### config.mk
export PLATFORM = ihp-sg13g2
export DESIGN_NAME = lc3b_control_ext_flat
export DESIGN_NICKNAME = d
export VERILOG_FILES = /design/src/rtl/lc3b_control_ext_if.sv /design/src/rtl/lc3b_control_ext.sv /design/src/flat_wrapper.sv
export SDC_FILE = /design/constraint.sdc
export NUM_CORES = 1
export LEC_CHECK = 0
export BUFFER_PORTS_ARGS = -buffer_cell sg13g2_buf_4
export CAP_MARGIN = 10
export CORE_ASPECT_RATIO = 0.5
export CORE_MARGIN = 17
export CORE_UTILIZATION = 56
export DETAILED_ROUTE_END_ITERATION = 6
export PLACE_DENSITY = 0.91
export SKIP_LAST_GASP = 1
export SYNTH_ARGS = -nofsm -noshare
export SYNTH_HDL_FRONTEND = slang
export SYNTH_SLANG_ARGS = --single-unit
### constraint.sdc
create_clock -name clk -period 2.1 [get_ports clk]
set_input_delay 0.42 -clock clk [delete_from_list [all_inputs] [get_ports clk]]
set_output_delay 0.42 -clock clk [all_outputs]
set_load 0.02 [all_outputs]
### src/rtl/lc3b_control_ext_if.sv
// LC-3b control types and unified memory port.
// Controller drives strobes; memory returns mem_resp.
package lc3b_ctl_pkg;

  typedef enum logic [3:0] {
    op_br   = 4'b0000,
    op_add  = 4'b0001,
    op_ldb  = 4'b0010,
    op_stb  = 4'b0011,
    op_jsr  = 4'b0100,
    op_and  = 4'b0101,
    op_ldr  = 4'b0110,
    op_str  = 4'b0111,
    op_rti  = 4'b1000,
    op_not  = 4'b1001,
    op_ldi  = 4'b1010,
    op_sti  = 4'b1011,
    op_jmp  = 4'b1100,
    op_shf  = 4'b1101,
    op_lea  = 4'b1110,
    op_trap = 4'b1111
  } lc3b_opcode;

  typedef enum logic [2:0] {
    alu_add  = 3'd0,
    alu_and  = 3'd1,
    alu_not  = 3'd2,
    alu_pass = 3'd3,
    alu_sll  = 3'd4,
    alu_srl  = 3'd5,
    alu_sra  = 3'd6
  } lc3b_aluop;

endpackage

interface lc3b_control_ext_if;
  logic       mem_read;
  logic       mem_write;
  logic [1:0] mem_byte_enable;
  logic       mem_resp;

  modport master (
    output mem_read,
    output mem_write,
    output mem_byte_enable,
    input  mem_resp
  );

  modport slave (
    input  mem_read,
    input  mem_write,
    input  mem_byte_enable,
    output mem_resp
  );
endinterface

### src/rtl/lc3b_control_ext.sv
// Multicycle LC-3b control FSM with byte/indirect/trap
// support, memory watchdog and retired-instruction count.
module lc3b_control_ext
  import lc3b_ctl_pkg::*;
#(
  parameter int unsigned MEM_TIMEOUT = 0,
  parameter int unsigned CNT_WIDTH   = 32
) (
  input  logic           clk,
  input  logic           rst,
  input  lc3b_opcode     opcode,
  input  logic           ir_bit11,
  input  logic           ir_bit5,
  input  logic           ir_bit4,
  input  logic           mar_lsb,
  input  logic           branch_enable,
  lc3b_control_ext_if.master mem,
  output logic           load_pc,
  output logic           load_ir,
  output logic           load_regfile,
  output logic           load_mar,
  output logic           load_mdr,
  output logic           load_cc,
  output logic [1:0]     pcmux_sel,
  output logic [2:0]     regfilemux_sel,
  output logic [1:0]     marmux_sel,
  output logic           mdrmux_sel,
  output logic [1:0]     alumux_sel,
  output logic           storemux_sel,
  output logic           destmux_sel,
  output logic           pcoffsetmux_sel,
  output lc3b_aluop      aluop,
  output logic           fault,
  output logic [CNT_WIDTH-1:0] instr_retired
);

  typedef enum logic [4:0] {
    FETCH1, FETCH2, FETCH3, DECODE,
    S_ADD, S_AND, S_NOT, S_SHF,
    BR_TAKEN, S_JMP, JSR1, JSR2, S_LEA,
    CALC_ADDR, CALC_BADDR,
    LDR1, LDR2, LDB1, LDB2,
    STR1, STR2, STB1, STB2,
    LDI1, LDI2, STI1, STI2,
    TRAP1, TRAP2, TRAP3,
    S_FAULT
  } state_t;

  localparam int WD_W =
    (MEM_TIMEOUT > 1) ? $clog2(MEM_TIMEOUT) : 1;
  localparam bit WD_EN = (MEM_TIMEOUT > 0);
  localparam logic [WD_W-1:0] WD_LAST =
    WD_W'((MEM_TIMEOUT > 0) ? MEM_TIMEOUT - 1 : 0);

  state_t          state;
  state_t          next;
  logic            retire;
  logic            mem_state;
  logic            timeout;
  logic [WD_W-1:0] wd_cnt;

  assign mem_state = state inside {
    FETCH2, LDR1, LDB1, STR2, STB2,
    LDI1, STI1, TRAP2
  };

  // strobe held past the limit with no response
  assign timeout = WD_EN && mem_state &&
                   !mem.mem_resp && (wd_cnt == WD_LAST);

  // state register
  always_ff @(posedge clk or posedge rst) begin
    if (rst) state <= FETCH1;
    else     state <= next;
  end

  // watchdog: counts stalled memory cycles
  always_ff @(posedge clk or posedge rst) begin
    if (rst)
      wd_cnt <= '0;
    else if (!WD_EN || !mem_state || mem.mem_resp)
      wd_cnt <= '0;
    else
      wd_cnt <= wd_cnt + WD_W'(1);
  end

  // retired-instruction counter, wraps naturally
  always_ff @(posedge clk or posedge rst) begin
    if (rst)
      instr_retired <= '0;
    else if (retire)
      instr_retired <= instr_retired + CNT_WIDTH'(1);
  end

  // next state and per-state control outputs
  always_comb begin
    next                = state;
    retire              = 1'b0;
    load_pc             = 1'b0;
    load_ir             = 1'b0;
    load_regfile        = 1'b0;
    load_mar            = 1'b0;
    load_mdr            = 1'b0;
    load_cc             = 1'b0;
    pcmux_sel           = 2'd0;
    regfilemux_sel      = 3'd0;
    marmux_sel          = 2'd0;
    mdrmux_sel          = 1'b0;
    alumux_sel          = 2'd0;
    storemux_sel        = 1'b0;
    destmux_sel         = 1'b0;
    pcoffsetmux_sel     = 1'b0;
    aluop               = alu_add;
    mem.mem_read        = 1'b0;
    mem.mem_write       = 1'b0;
    mem.mem_byte_enable = 2'b11;
    fault               = 1'b0;

    if (!rst) begin
      unique case (state)
        FETCH1: begin
          marmux_sel = 2'd1;
          load_mar   = 1'b1;
          load_pc    = 1'b1;
          next       = FETCH2;
        end
        FETCH2: begin
          mem.mem_read = 1'b1;
          mdrmux_sel   = 1'b1;
          load_mdr     = 1'b1;
          if (mem.mem_resp) next = FETCH3;
        end
        FETCH3: begin
          load_ir = 1'b1;
          next    = DECODE;
        end
        DECODE: begin
          unique case (opcode)
            op_add: next = S_ADD;
            op_and: next = S_AND;
            op_not: next = S_NOT;
            op_shf: next = S_SHF;
            op_br: begin
              if (branch_enable) begin
                next = BR_TAKEN;
              end else begin
                next   = FETCH1;
                retire = 1'b1;
              end
            end
            op_jmp:  next = S_JMP;
            op_jsr:  next = JSR1;
            op_lea:  next = S_LEA;
            op_ldr,
            op_str,
            op_ldi,
            op_sti:  next = CALC_ADDR;
            op_ldb,
            op_stb:  next = CALC_BADDR;
            op_trap: next = TRAP1;
            default: next = FETCH1;
          endcase
        end
        S_ADD: begin
          alumux_sel   = ir_bit5 ? 2'd2 : 2'd0;
          load_regfile = 1'b1;
          load_cc      = 1'b1;
          retire       = 1'b1;
          next         = FETCH1;
        end
        S_AND: begin
          aluop        = alu_and;
          alumux_sel   = ir_bit5 ? 2'd2 : 2'd0;
          load_regfile = 1'b1;
          load_cc      = 1'b1;
          retire       = 1'b1;
          next         = FETCH1;
        end
        S_NOT: begin
          aluop        = alu_not;
          load_regfile = 1'b1;
          load_cc      = 1'b1;
          retire       = 1'b1;
          next         = FETCH1;
        end
        S_SHF: begin
          if (!ir_bit4)     aluop = alu_sll;
          else if (ir_bit5) aluop = alu_sra;
          else              aluop = alu_srl;
          alumux_sel   = 2'd2;
          load_regfile = 1'b1;
          load_cc      = 1'b1;
          retire       = 1'b1;
          next         = FETCH1;
        end
        BR_TAKEN: begin
          pcoffsetmux_sel = 1'b0;
          pcmux_sel       = 2'd1;
          load_pc         = 1'b1;
          retire          = 1'b1;
          next            = FETCH1;
        end
        S_JMP: begin
          pcmux_sel = 2'd2;
          aluop     = alu_pass;
          load_pc   = 1'b1;
          retire    = 1'b1;
          next      = FETCH1;
        end
        JSR1: begin
          destmux_sel    = 1'b1;
          regfilemux_sel = 3'd2;
          load_regfile   = 1'b1;
          next           = JSR2;
        end
        JSR2: begin
          if (ir_bit11) begin
            pcoffsetmux_sel = 1'b1;
            pcmux_sel       = 2'd1;
          end else begin
            pcmux_sel = 2'd2;
            aluop     = alu_pass;
          end
          load_pc = 1'b1;
          retire  = 1'b1;
          next    = FETCH1;
        end
        S_LEA: begin
          regfilemux_sel  = 3'd3;
          pcoffsetmux_sel = 1'b0;
          load_regfile    = 1'b1;
          load_cc         = 1'b1;
          retire          = 1'b1;
          next            = FETCH1;
        end
        CALC_ADDR: begin
          alumux_sel = 2'd1;
          load_mar   = 1'b1;
          if (opcode == op_ldr)      next = LDR1;
          else if (opcode == op_str) next = STR1;
          else if (opcode == op_ldi) next = LDI1;
          else                       next = STI1;
        end
        CALC_BADDR: begin
          alumux_sel = 2'd3;
          load_mar   = 1'b1;
          next = (opcode == op_stb) ? STB1 : LDB1;
        end
        LDR1: begin
          mem.mem_read = 1'b1;
          mdrmux_sel   = 1'b1;
          load_mdr     = 1'b1;
          if (mem.mem_resp) next = LDR2;
        end
        LDR2: begin
          regfilemux_sel = 3'd1;
          load_regfile   = 1'b1;
          load_cc        = 1'b1;
          retire         = 1'b1;
          next           = FETCH1;
        end
        LDB1: begin
          mem.mem_read = 1'b1;
          mdrmux_sel   = 1'b1;
          load_mdr     = 1'b1;
          if (mem.mem_resp) next = LDB2;
        end
        LDB2: begin
          regfilemux_sel = 3'd4;
          load_regfile   = 1'b1;
          load_cc        = 1'b1;
          retire         = 1'b1;
          next           = FETCH1;
        end
        STR1: begin
          storemux_sel = 1'b1;
          aluop        = alu_pass;
          load_mdr     = 1'b1;
          next         = STR2;
        end
        STR2: begin
          mem.mem_write = 1'b1;
          if (mem.mem_resp) begin
            retire = 1'b1;
            next   = FETCH1;
          end
        end
        STB1: begin
          storemux_sel = 1'b1;
          aluop        = alu_pass;
          load_mdr     = 1'b1;
          next         = STB2;
        end
        STB2: begin
          mem.mem_write       = 1'b1;
          mem.mem_byte_enable = mar_lsb ? 2'b10 : 2'b01;
          if (mem.mem_resp) begin
            retire = 1'b1;
            next   = FETCH1;
          end
        end
        LDI1: begin
          mem.mem_read = 1'b1;
          mdrmux_sel   = 1'b1;
          load_mdr     = 1'b1;
          if (mem.mem_resp) next = LDI2;
        end
        LDI2: begin
          marmux_sel = 2'd2;
          load_mar   = 1'b1;
          next       = LDR1;
        end
        STI1: begin
          mem.mem_read = 1'b1;
          mdrmux_sel   = 1'b1;
          load_mdr     = 1'b1;
          if (mem.mem_resp) next = STI2;
        end
        STI2: begin
          marmux_sel = 2'd2;
          load_mar   = 1'b1;
          next       = STR1;
        end
        TRAP1: begin
          marmux_sel     = 2'd3;
          load_mar       = 1'b1;
          destmux_sel    = 1'b1;
          regfilemux_sel = 3'd2;
          load_regfile   = 1'b1;
          next           = TRAP2;
        end
        TRAP2: begin
          mem.mem_read = 1'b1;
          mdrmux_sel   = 1'b1;
          load_mdr     = 1'b1;
          if (mem.mem_resp) next = TRAP3;
        end
        TRAP3: begin
          pcmux_sel = 2'd3;
          load_pc   = 1'b1;
          retire    = 1'b1;
          next      = FETCH1;
        end
        S_FAULT: begin
          fault = 1'b1;
        end
        default: next = FETCH1;
      endcase

      if (timeout) next = S_FAULT;
    end
  end

endmodule

### src/flat_wrapper.sv
// flat-port wrapper written by rule: the top's interface ports become plain ports
module lc3b_control_ext_flat import lc3b_ctl_pkg::*;
#(
  parameter int unsigned MEM_TIMEOUT = 0,
  parameter int unsigned CNT_WIDTH   = 32
)
  (clk, rst, opcode, ir_bit11, ir_bit5, ir_bit4, mar_lsb, branch_enable, load_pc, load_ir, load_regfile, load_mar, load_mdr, load_cc, pcmux_sel, regfilemux_sel, marmux_sel, mdrmux_sel, alumux_sel, storemux_sel, destmux_sel, pcoffsetmux_sel, aluop, fault, instr_retired, mem_mem_read, mem_mem_write, mem_mem_byte_enable, mem_mem_resp);
  lc3b_control_ext_if mem_i ();
  input  logic clk;
  input  logic rst;
  input  lc3b_opcode opcode;
  input  logic ir_bit11;
  input  logic ir_bit5;
  input  logic ir_bit4;
  input  logic mar_lsb;
  input  logic branch_enable;
  output logic load_pc;
  output logic load_ir;
  output logic load_regfile;
  output logic load_mar;
  output logic load_mdr;
  output logic load_cc;
  output logic [1:0] pcmux_sel;
  output logic [2:0] regfilemux_sel;
  output logic [1:0] marmux_sel;
  output logic mdrmux_sel;
  output logic [1:0] alumux_sel;
  output logic storemux_sel;
  output logic destmux_sel;
  output logic pcoffsetmux_sel;
  output lc3b_aluop aluop;
  output logic fault;
  output logic [CNT_WIDTH-1:0] instr_retired;
  output wire logic [$bits(mem_i.mem_read)-1:0] mem_mem_read;
  output wire logic [$bits(mem_i.mem_write)-1:0] mem_mem_write;
  output wire logic [$bits(mem_i.mem_byte_enable)-1:0] mem_mem_byte_enable;
  input wire logic [$bits(mem_i.mem_resp)-1:0] mem_mem_resp;
  assign mem_mem_read = mem_i.mem_read;
  assign mem_mem_write = mem_i.mem_write;
  assign mem_mem_byte_enable = mem_i.mem_byte_enable;
  assign mem_i.mem_resp = mem_mem_resp;
  lc3b_control_ext #(.MEM_TIMEOUT(MEM_TIMEOUT), .CNT_WIDTH(CNT_WIDTH)) u_core (.clk(clk), .rst(rst), .opcode(opcode), .ir_bit11(ir_bit11), .ir_bit5(ir_bit5), .ir_bit4(ir_bit4), .mar_lsb(mar_lsb), .branch_enable(branch_enable), .mem(mem_i), .load_pc(load_pc), .load_ir(load_ir), .load_regfile(load_regfile), .load_mar(load_mar), .load_mdr(load_mdr), .load_cc(load_cc), .pcmux_sel(pcmux_sel), .regfilemux_sel(regfilemux_sel), .marmux_sel(marmux_sel), .mdrmux_sel(mdrmux_sel), .alumux_sel(alumux_sel), .storemux_sel(storemux_sel), .destmux_sel(destmux_sel), .pcoffsetmux_sel(pcoffsetmux_sel), .aluop(aluop), .fault(fault), .instr_retired(instr_retired));
endmodule
---- After elaboration in Yosys (flattened, before gate mapping) ----
Index checks and enable logic that the tools add are counted.
cells by class
  multipliers ............................. 0
  $add $sub $neg .......................... 1
  equal/unequal tests ..................... 51
  bitwise logic cells ..................... 2
  shift-type cells ........................ 0
  multiplexer cells ....................... 62
  div/mod/pow operators ................... 0
  reduce and logical (&&, ||, !) cells .... 18
  magnitude comparators ................... 0
operators with widths
  operator               number
  $pmux 5 s19            1
  $eq 5x5->1 const B     15
  $pmux 5 s11            1
  $mux 5                 9
  $eq 5x4->1 const B     8
  $add 32x1->32 const B  1
  $mux 1                 29
  $eq 4x4->1 const B     7
  $eq 5x3->1 const B     4
  $mux 2                 10
  $eq 4x3->1 const B     4
  $pmux 2 s4             2
  $pmux 3 s5             1
  $mux 3                 4
  $ne 2x2->1 const B     6
  $pmux 3 s4             1
  $reduce_or 2->1        6
  $reduce_or 6->1        2
  $reduce_or 11->1       1
  $eq 5x2->1 const B     2
  $reduce_and 9->1       1
  $reduce_or 9->1        1
  $eq 4x2->1 const B     2
  $mux 4                 2
  13 further kinds       14
storage, ports and cells
  memory bits (writable) .................. 0
  bits in latches ......................... 0
  logic and storage cells ................. 136
  bits in read-only memories .............. 0
  output and inout bits ................... 59
  memories kept ........................... 0
  bits of input ports ..................... 12
  register bits after elaboration ......... 37

---- Logic depth before layout (Yosys ltp) ----
Gate-level depths: netlist of the first run.
  depth after elaboration ................. 5
  mapped depth ............................ 9
  mapped depth without buffers ............ 6

---- Least setup slack after synthesis of the first run ----
OpenSTA, ideal clock, no wires.
  path type ............................... input to output
  start point ............................. in rst
  end point ............................... out load_regfile
  stages on the path ...................... 4
  slack ................................... -0.209 ns
  data required time ...................... 1.680 ns
  arrival ................................. 1.889 ns
  path buffers ............................ 0
  cells stage by stage .................... inv_1 nand2_1 nor4_1 or2_1
between the ends
  longest elaborated chain between the ends .. 1
ends and longest elaborated chain
  element             line                     source
  start: declaration  flat_wrapper.sv:10       input logic rst;
  $mux 1              lc3b_control_ext.sv:119  if (!rst) begin
  end: declaration    flat_wrapper.sv:19       output logic load_regfile;
Every way passes these cells.

---- Final worst setup path of the first run ----
  start point ............................. reg u_core.state[1]
  end point ............................... out load_mar
between the ends
  longest elaborated chain between the ends .. 4
  elaborated cells between the ends (all ways) .. 9
  classes of those cells .................. eq/ne: 5; mux: 2; reduce/logical: 2
ends and longest elaborated chain
  element                                   line                     source
  start: declaration                        lc3b_control_ext.sv:55   state_t state;
  start signal: assignment                  lc3b_control_ext.sv:74   else state <= next;
  $eq 5x4->1, or another cell as far along  lc3b_control_ext.sv:120  unique case (state)
  $reduce_or 6->1 (no source line) *        n/a
  $mux 1 *                                  lc3b_control_ext.sv:120
  $mux 1 *                                  lc3b_control_ext.sv:119
  end: declaration                          flat_wrapper.sv:20       output logic load_mar;
Every way passes the cells marked *; elsewhere a longest branch is shown, timed or not.

==> results.cfg, run 1 <==
[routing]
route.detailed.drc = 0
viasPerCell = 6.426
antenna_left = 0
wl_um = 11730
initialDrtViolationCount = 294
wire_per_inst_um = 25.50
first_pass_iters = 4
vias = 2956

[die]
rows = 17
taps = 0
io_pins = 71
die_y_um = 100.6
dieWidth_um = 167.2
core_sq_um = 8513
start_util_pct = 58.35
dieArea_sq_um = 16820

[cts]
cts_resized = 0
clk_path_buf_depth = 2
postCtsHoldBufs = 0
cts.sinks = 37
cts_max_level = 3
cts_root_buf = buf_4
cts_made_buffers = 9
clk_latency_ns = 0.22
clkTransAtPathRegs_ns = 0.04
cts_setup_buffers = 0
cts_tree = built

[power]
static-leakage-power_uw = 0.1850
power_density_nw_per_um2 = 458.2
ir_drop_mv = 13.13

[layout]
area_growth_pct = 24.95
drive_gt1_share_pct = 18.91
nets = 471
layout.cells.non_filler = 460
diodes = 0

[place]
dp_hpwl_um = 9573
portBuffers = 70
placed_cells = 448
gp_congestion = 0.5042

[worst_hold_path]
hp-class = register to register
hp-start = u_core.instr_retired[31]

[synthesis]
syn-num-nets = 377
synth.distinct_cells = 31
ys_seq_area_share_pct = 36.49
syn_area_sq_um = 4968
syn_inst = 365
yosys_warnings = 1
ys_seq_elements = 37
syn_avg_cell_area_sq_um = 13.61

[sta]
drv_fanout = 0
period_share_pct = 91.57
rsz0062_at_grt = no
hold_viol_final = 0
slew_viol_final = 0
tightest_slew_ns = 0.3454
min_period_ns = 1.923
setup_violations = 0
fmax_mhz = 520.0
maxSlewHeadroom_pct = 86.22
fin_setup_tns_ns = 0
fin_skew_ns = 0.005457

[setup_path]
critPathKind = register to primary output
cp_slowest_stage_delay_ns = 0.30
timing.critical_path.cells = buf_1, buf_1, nor2b_1, o21ai_1, o21ai_1, a22oi_1, nor2_1, buf_4
cp_data_arrival_time_ns = 1.50
r2r-start = u_core.state[3]
crit_path_max_fanout = 8
startpoint = u_core.state[1]
cp_top_family = buffers and inverters
cp-end-kind = primary output
critPathSlowestCell = nor2b_1
crit_buf_inv = 3
critPathLaunchType = register
required_ns = 1.68

[outcome]
status = finished, final reports clean

[grt]
grt_max_degree = 9
first_global_vias = 2937
antenna_found_initial = 0
grt_pass1_wl_um = 19160
grt_use_total_pct = 9.884
grt_overflow = 0

[flow_run]
maxCapViolations = 0
-- worst paths after layout --
path                                                 end  slack (ns)  depth (start not counted)
min in group asynchronous        u_core.instr_retired[1]        0.46                          2
worst min-delay path            u_core.instr_retired[31]        0.29                          1
worst max register to register  u_core.instr_retired[10]        0.34                          8
max in group asynchronous        u_core.instr_retired[7]        1.09                          4
worst max-delay path                            load_mar        0.18                          8
worst min register to register  u_core.instr_retired[31]        0.29                          1
-- cell type report --
class,count,area [sq um]
Multi-Input combinational cell,280,2825
Fill cell,401,2306
Sequential cell,37,1813
Timing Repair Buffer,109,1301
Clock buffer,9,130.6
Inverter,22,121.6
Clock inverter,3,16.33
-- placed cells by master (no fill, tap or decap), types with 8 or more instances in the layout --
cell type / instances
buf_4: 79
buf_1: 38
nor2_1: 37
dfrbpq_1: 37
nand2_1: 29
nor3_1: 27
inv_1: 24
o21ai_1: 23
xor2_1: 20
a21oi_1: 18
nand2b_1: 14
nand3_1: 14
nor4_1: 14
nor2b_1: 13
a22oi_1: 13
xnor2_1: 13
or2_1: 8
-- state kept, by name, summed over array words and instances (netlist names) --
register,count
u_core.instr_retired,32
u_core.state,5
-- cell families (layout without fill, tap and decap cells) --
family                    count (synthesis)  count (layout)  share of synthesized area, %
xor gates and xnor gates                 33              33                         9.643
AOI/OAI and AO/OA                        60              60                         11.97
DFF                                      37              37                         36.49
and+or+nand+nor                         183             183                         33.79
muxes                                     4               4                         1.461
buffers and inverters                    48             143                         6.648
-- metrics by stage --
step | util [%] | hold slack, ns | setup slack [ns] | area [sq um] | total power, uW
floorplan | - | 0.3159 | 0.1572 | 4970 | 2042
global placement | 71.19 | 0.2689 | 0.5026 | 6060 | 2463
detailed placement | 71.19 | 0.2862 | 0.3476 | 6060 | 2500
CTS | 72.91 | 0.2966 | 0.2044 | 6207 | 2819
global route | 72.91 | 0.3097 | 0.05309 | 6207 | 3004
finish | 72.91 | 0.2886 | 0.1770 | 6207 | 2844
-- routing by layer --
metal | routed length, um | GRT usage, % | up-vias
Metal4 | 797 | 0.7086 | 2
Metal2 | 6191 | 28.46 | 1337
Metal1 | - | - | 1467
Metal3 | 4737 | 13.12 | 150
Metal5 | 4 | 0 | -
-- synthesized netlist by cell type --
cell / instances / area [sq um]
nand2b_1: 14 / 127.0
nor2b_1: 13 / 117.9
and4_1: 3 / 43.55
or3_2: 1 / 14.52
a221oi_1: 3 / 43.55
nand3b_1: 4 / 50.80
nand3_1: 14 / 127.0
xor2_1: 20 / 290.3
nor3_1: 27 / 244.9
a22oi_1: 13 / 141.0
xnor2_1: 13 / 188.7
dfrbpq_1: 37 / 1813
nand4_1: 4 / 43.55
and2_1: 6 / 54.43
buf_1: 20 / 145.2
nor4_2: 4 / 87.09
nor4_1: 14 / 152.4
mux2_1: 4 / 72.58
or4_1: 1 / 14.52
a21oi_1: 18 / 163.3
nand2_1: 29 / 210.5
buf_4: 2 / 29.03
or3_1: 2 / 25.40
a21o_1: 3 / 38.10
nor2_1: 37 / 268.5
inv_1: 22 / 119.8
or2_1: 8 / 72.58
or2_2: 1 / 10.89
buf_2: 4 / 36.29
o21ai_1: 23 / 208.7
and3_1: 1 / 12.70
-- power by group --
group | internal, uW | switching, uW
clock network | 161 | 160
registers | 1070 | 77.1
logic | 543 | 832
Power figures use the tool's default switching activity.
==> run 2, diff against run 1 <==
--- a/config.mk
+++ b/config.mk
@@ -5,13 +5,14 @@
 export SDC_FILE = /design/constraint.sdc
 export NUM_CORES = 1
 export LEC_CHECK = 0
+export ABC_AREA = 1
 export BUFFER_PORTS_ARGS = -buffer_cell sg13g2_buf_4
 export CAP_MARGIN = 10
 export CORE_ASPECT_RATIO = 0.5
 export CORE_MARGIN = 17
-export CORE_UTILIZATION = 56
+export CORE_UTILIZATION = 54
 export DETAILED_ROUTE_END_ITERATION = 6
-export PLACE_DENSITY = 0.91
+export PLACE_DENSITY = 0.9
 export SKIP_LAST_GASP = 1
 export SYNTH_ARGS = -nofsm -noshare
 export SYNTH_HDL_FRONTEND = slang
==> results.cfg, run 2 <==
[outcome]
status = finished, final reports clean

[setup_path]
required_ns = 1.68
cp_data_arrival_time_ns = 1.41
cp-end-kind = primary output
r2r-start = u_core.state[4]
critPathLaunchType = register
r2r_setup_slack_ns = 0.45
crit_cells = 8
cp_slowest_stage_delay_ns = 0.29
critPathSlowestCell = dfrbpq_1
critPathMostFrequentCell = a21oi_1
crit_path_max_fanout = 7
critPathKind = register to primary output
crit_buf_inv = 2
startpoint = u_core.state[1]
cp-endpoint = aluop[1]
timing.rr.end = u_core.instr_retired[3]
timing.critical_path.cells = nor2_2, inv_2, nor2_1, a21oi_1, nand3b_1, a21oi_1, a21oi_1, buf_4
rr_worst_depth = 11
cp_top_family = compound AO/OA/AOI/OAI gates

[sta]
rsz0062_at_grt = no
timing.hold.ws_ns = 0.2828
fin_setup_tns_ns = 0
fin_skew_ns = 0.004946
slew_viol_final = 0
drv_fanout = 0
setup_violations = 0
hold_viol_final = 0
tightest_slew_ns = 0.2369
maxSlewHeadroom_pct = 90.55
min_period_ns = 1.827
period_share_pct = 87.00
fmax_mhz = 547.4

[synthesis]
synth_common_cells = nor2_1, dfrbpq_1, inv_1, nand2_1, nand3_1
yosys_warnings = 1
synth.distinct_cells = 27
synthTopCellsByArea = dfrbpq_1, nor2_1, xnor2_1
syn_avg_cell_area_sq_um = 13.63
synth.most_common_cell = nor2_1
synth_top_area_cell = dfrbpq_1
synth_top_area_share_pct = 41.68
synthFlopType = dfrbpq_1
syn_area_sq_um = 4349
ys_seq_elements = 37
ys_seq_area_share_pct = 41.68
syn-num-nets = 331
syn_inst = 319

[grt]
first_global_vias = 2439
grt_overflow = 0
grt_pass1_wl_um = 14650
grt_max_degree = 9
antenna_found_initial = 0
grt_use_total_pct = 7.985

[die]
io_pins = 71
rows = 16
dieWidth_um = 160.9
dieArea_sq_um = 15680
taps = 0
die_y_um = 97.46
start_util_pct = 56.96
core_sq_um = 7635

[cts]
cts_made_buffers = 9
cts.sinks = 37
clk_latency_ns = 0.22
cts_tree = built
postCtsHoldBufs = 0
clkTransAtPathRegs_ns = 0.04
cts_max_level = 3
clk_path_buf_depth = 2
cts_resized = 0
cts_root_buf = buf_4
cts_setup_buffers = 0

[worst_hold_path]
hp-class = register to register

[layout]
layout_common_cells = buf_4, nor2_1, inv_1, dfrbpq_1, nand2_1
largest-register = u_core.instr_retired
top_regs = u_core.instr_retired (32), u_core.state (5)
layout.cells.non_filler = 409
largest_register_ffs = 32
multiInputGateArea_sq_um = 2250
drive_gt1_share_pct = 25.43
nFillCells = 338
layout_commonest_cell = buf_4
area_growth_pct = 27.91
nets = 420
register_area_sq_um = 1813
diodes = 0

[power]
static-leakage-power_uw = 0.1715
ir_drop_mv = 7.427
power_density_nw_per_um2 = 404.6

[routing]
antenna_left = 0
route.detailed.drc = 0
wl_um = 8914
vias = 2416
viasPerCell = 5.907
wire_per_inst_um = 21.79
initialDrtViolationCount = 167
first_pass_iters = 4

[place]
dp_hpwl_um = 7243
gp_congestion = 0.5240
placed_cells = 397
portBuffers = 70

[flow_run]
maxCapViolations = 0
[run 2: changes by cell type in the layout (fill, tap and decap cells not counted), sizes merged, moves of 9 or more]
cell,previous run,this run
buf,118,91
nand2,29,38
or2,9,0
nand3,14,25
xor2,20,8
a22oi,13,3
nor4,18,0
nand2b,14,4
inv,25,46
o21ai,23,11
nor2,37,56
[run 2: cell type report]
cell class | count | area share (%)
multi-input cells | 235 | 40.44
flip-flops and latches | 37 | 32.58
repair buffers | 82 | 19.83
inverters | 43 | 4.501
clock buffers | 9 | 2.348
clock inverters | 3 | 0.2935
[run 2: metrics by stage]
step                      total power, uW  util (%)  instance area [sq um]  worst slack, ns
after floorplan                      1625         -                   4349           0.2902
after global placement               1910     70.94                   5416           0.4429
after detailed placement             1930     70.94                   5416           0.3885
after CTS                            2252     72.86                   5563           0.2842
after global routing                 2368     72.86                   5563           0.1455
final                                2251     72.86                   5563           0.2731
[run 2: where the power goes]
| group | total (uW) | internal (uW) | switching (uW) |
|---|---|---|---|
| Combinational | 766 | 305 | 461 |
| Sequential | 1170 | 1070 | 92.9 |
| Clock | 319 | 161 | 157 |
[run 2: worst reg2reg max path: stages, from the launching register on]
cell and delay, ns:
dfrbpq_1 0.27, nand3_1 0.25, nor2_1 0.12, nand2_1 0.09, and2_1 0.10, nand3_1 0.05
nand2_2 0.10, buf_1 0.16, inv_4 0.07, nand3_1 0.15, nor2b_2 0.08, xor2_1 0.10
[run 2: worst min-delay path by stage]
stage / from / endpoint / depth (start not counted)
2_1_floorplan: u_core.instr_retired[31] / u_core.instr_retired[31] / 1
3_3_place_gp: u_core.instr_retired[31] / u_core.instr_retired[31] / 1
3_5_place_dp: u_core.instr_retired[31] / u_core.instr_retired[31] / 1
4_1_cts: u_core.instr_retired[31] / u_core.instr_retired[31] / 1
5_1_grt: u_core.instr_retired[3] / u_core.instr_retired[3] / 1
6_report: u_core.instr_retired[31] / u_core.instr_retired[31] / 1
[run 2: metal layers]
metal / part of all wire (%) / up-vias / global-route usage [%] / wire, um
Metal1: - / 1252 / - / -
Metal2: 54 / 1094 / 21.23 / 4842
Metal4: 3.7 / 0 / 0.09023 / 328
Metal3: 42 / 70 / 11.92 / 3743
Metal5: 0 / - / 0 / 0
[run 2: cells by family (layout without fill, tap and decap cells)]
logic type,Yosys count,after routing,synth area share (%)
AND/OR/NAND/NOR,170,170,34.25
buffers and inverters,47,137,6.592
AO/OA/AOI/OAI,37,37,8.133
flip-flops,37,37,41.68
XOR/XNOR,28,28,9.345
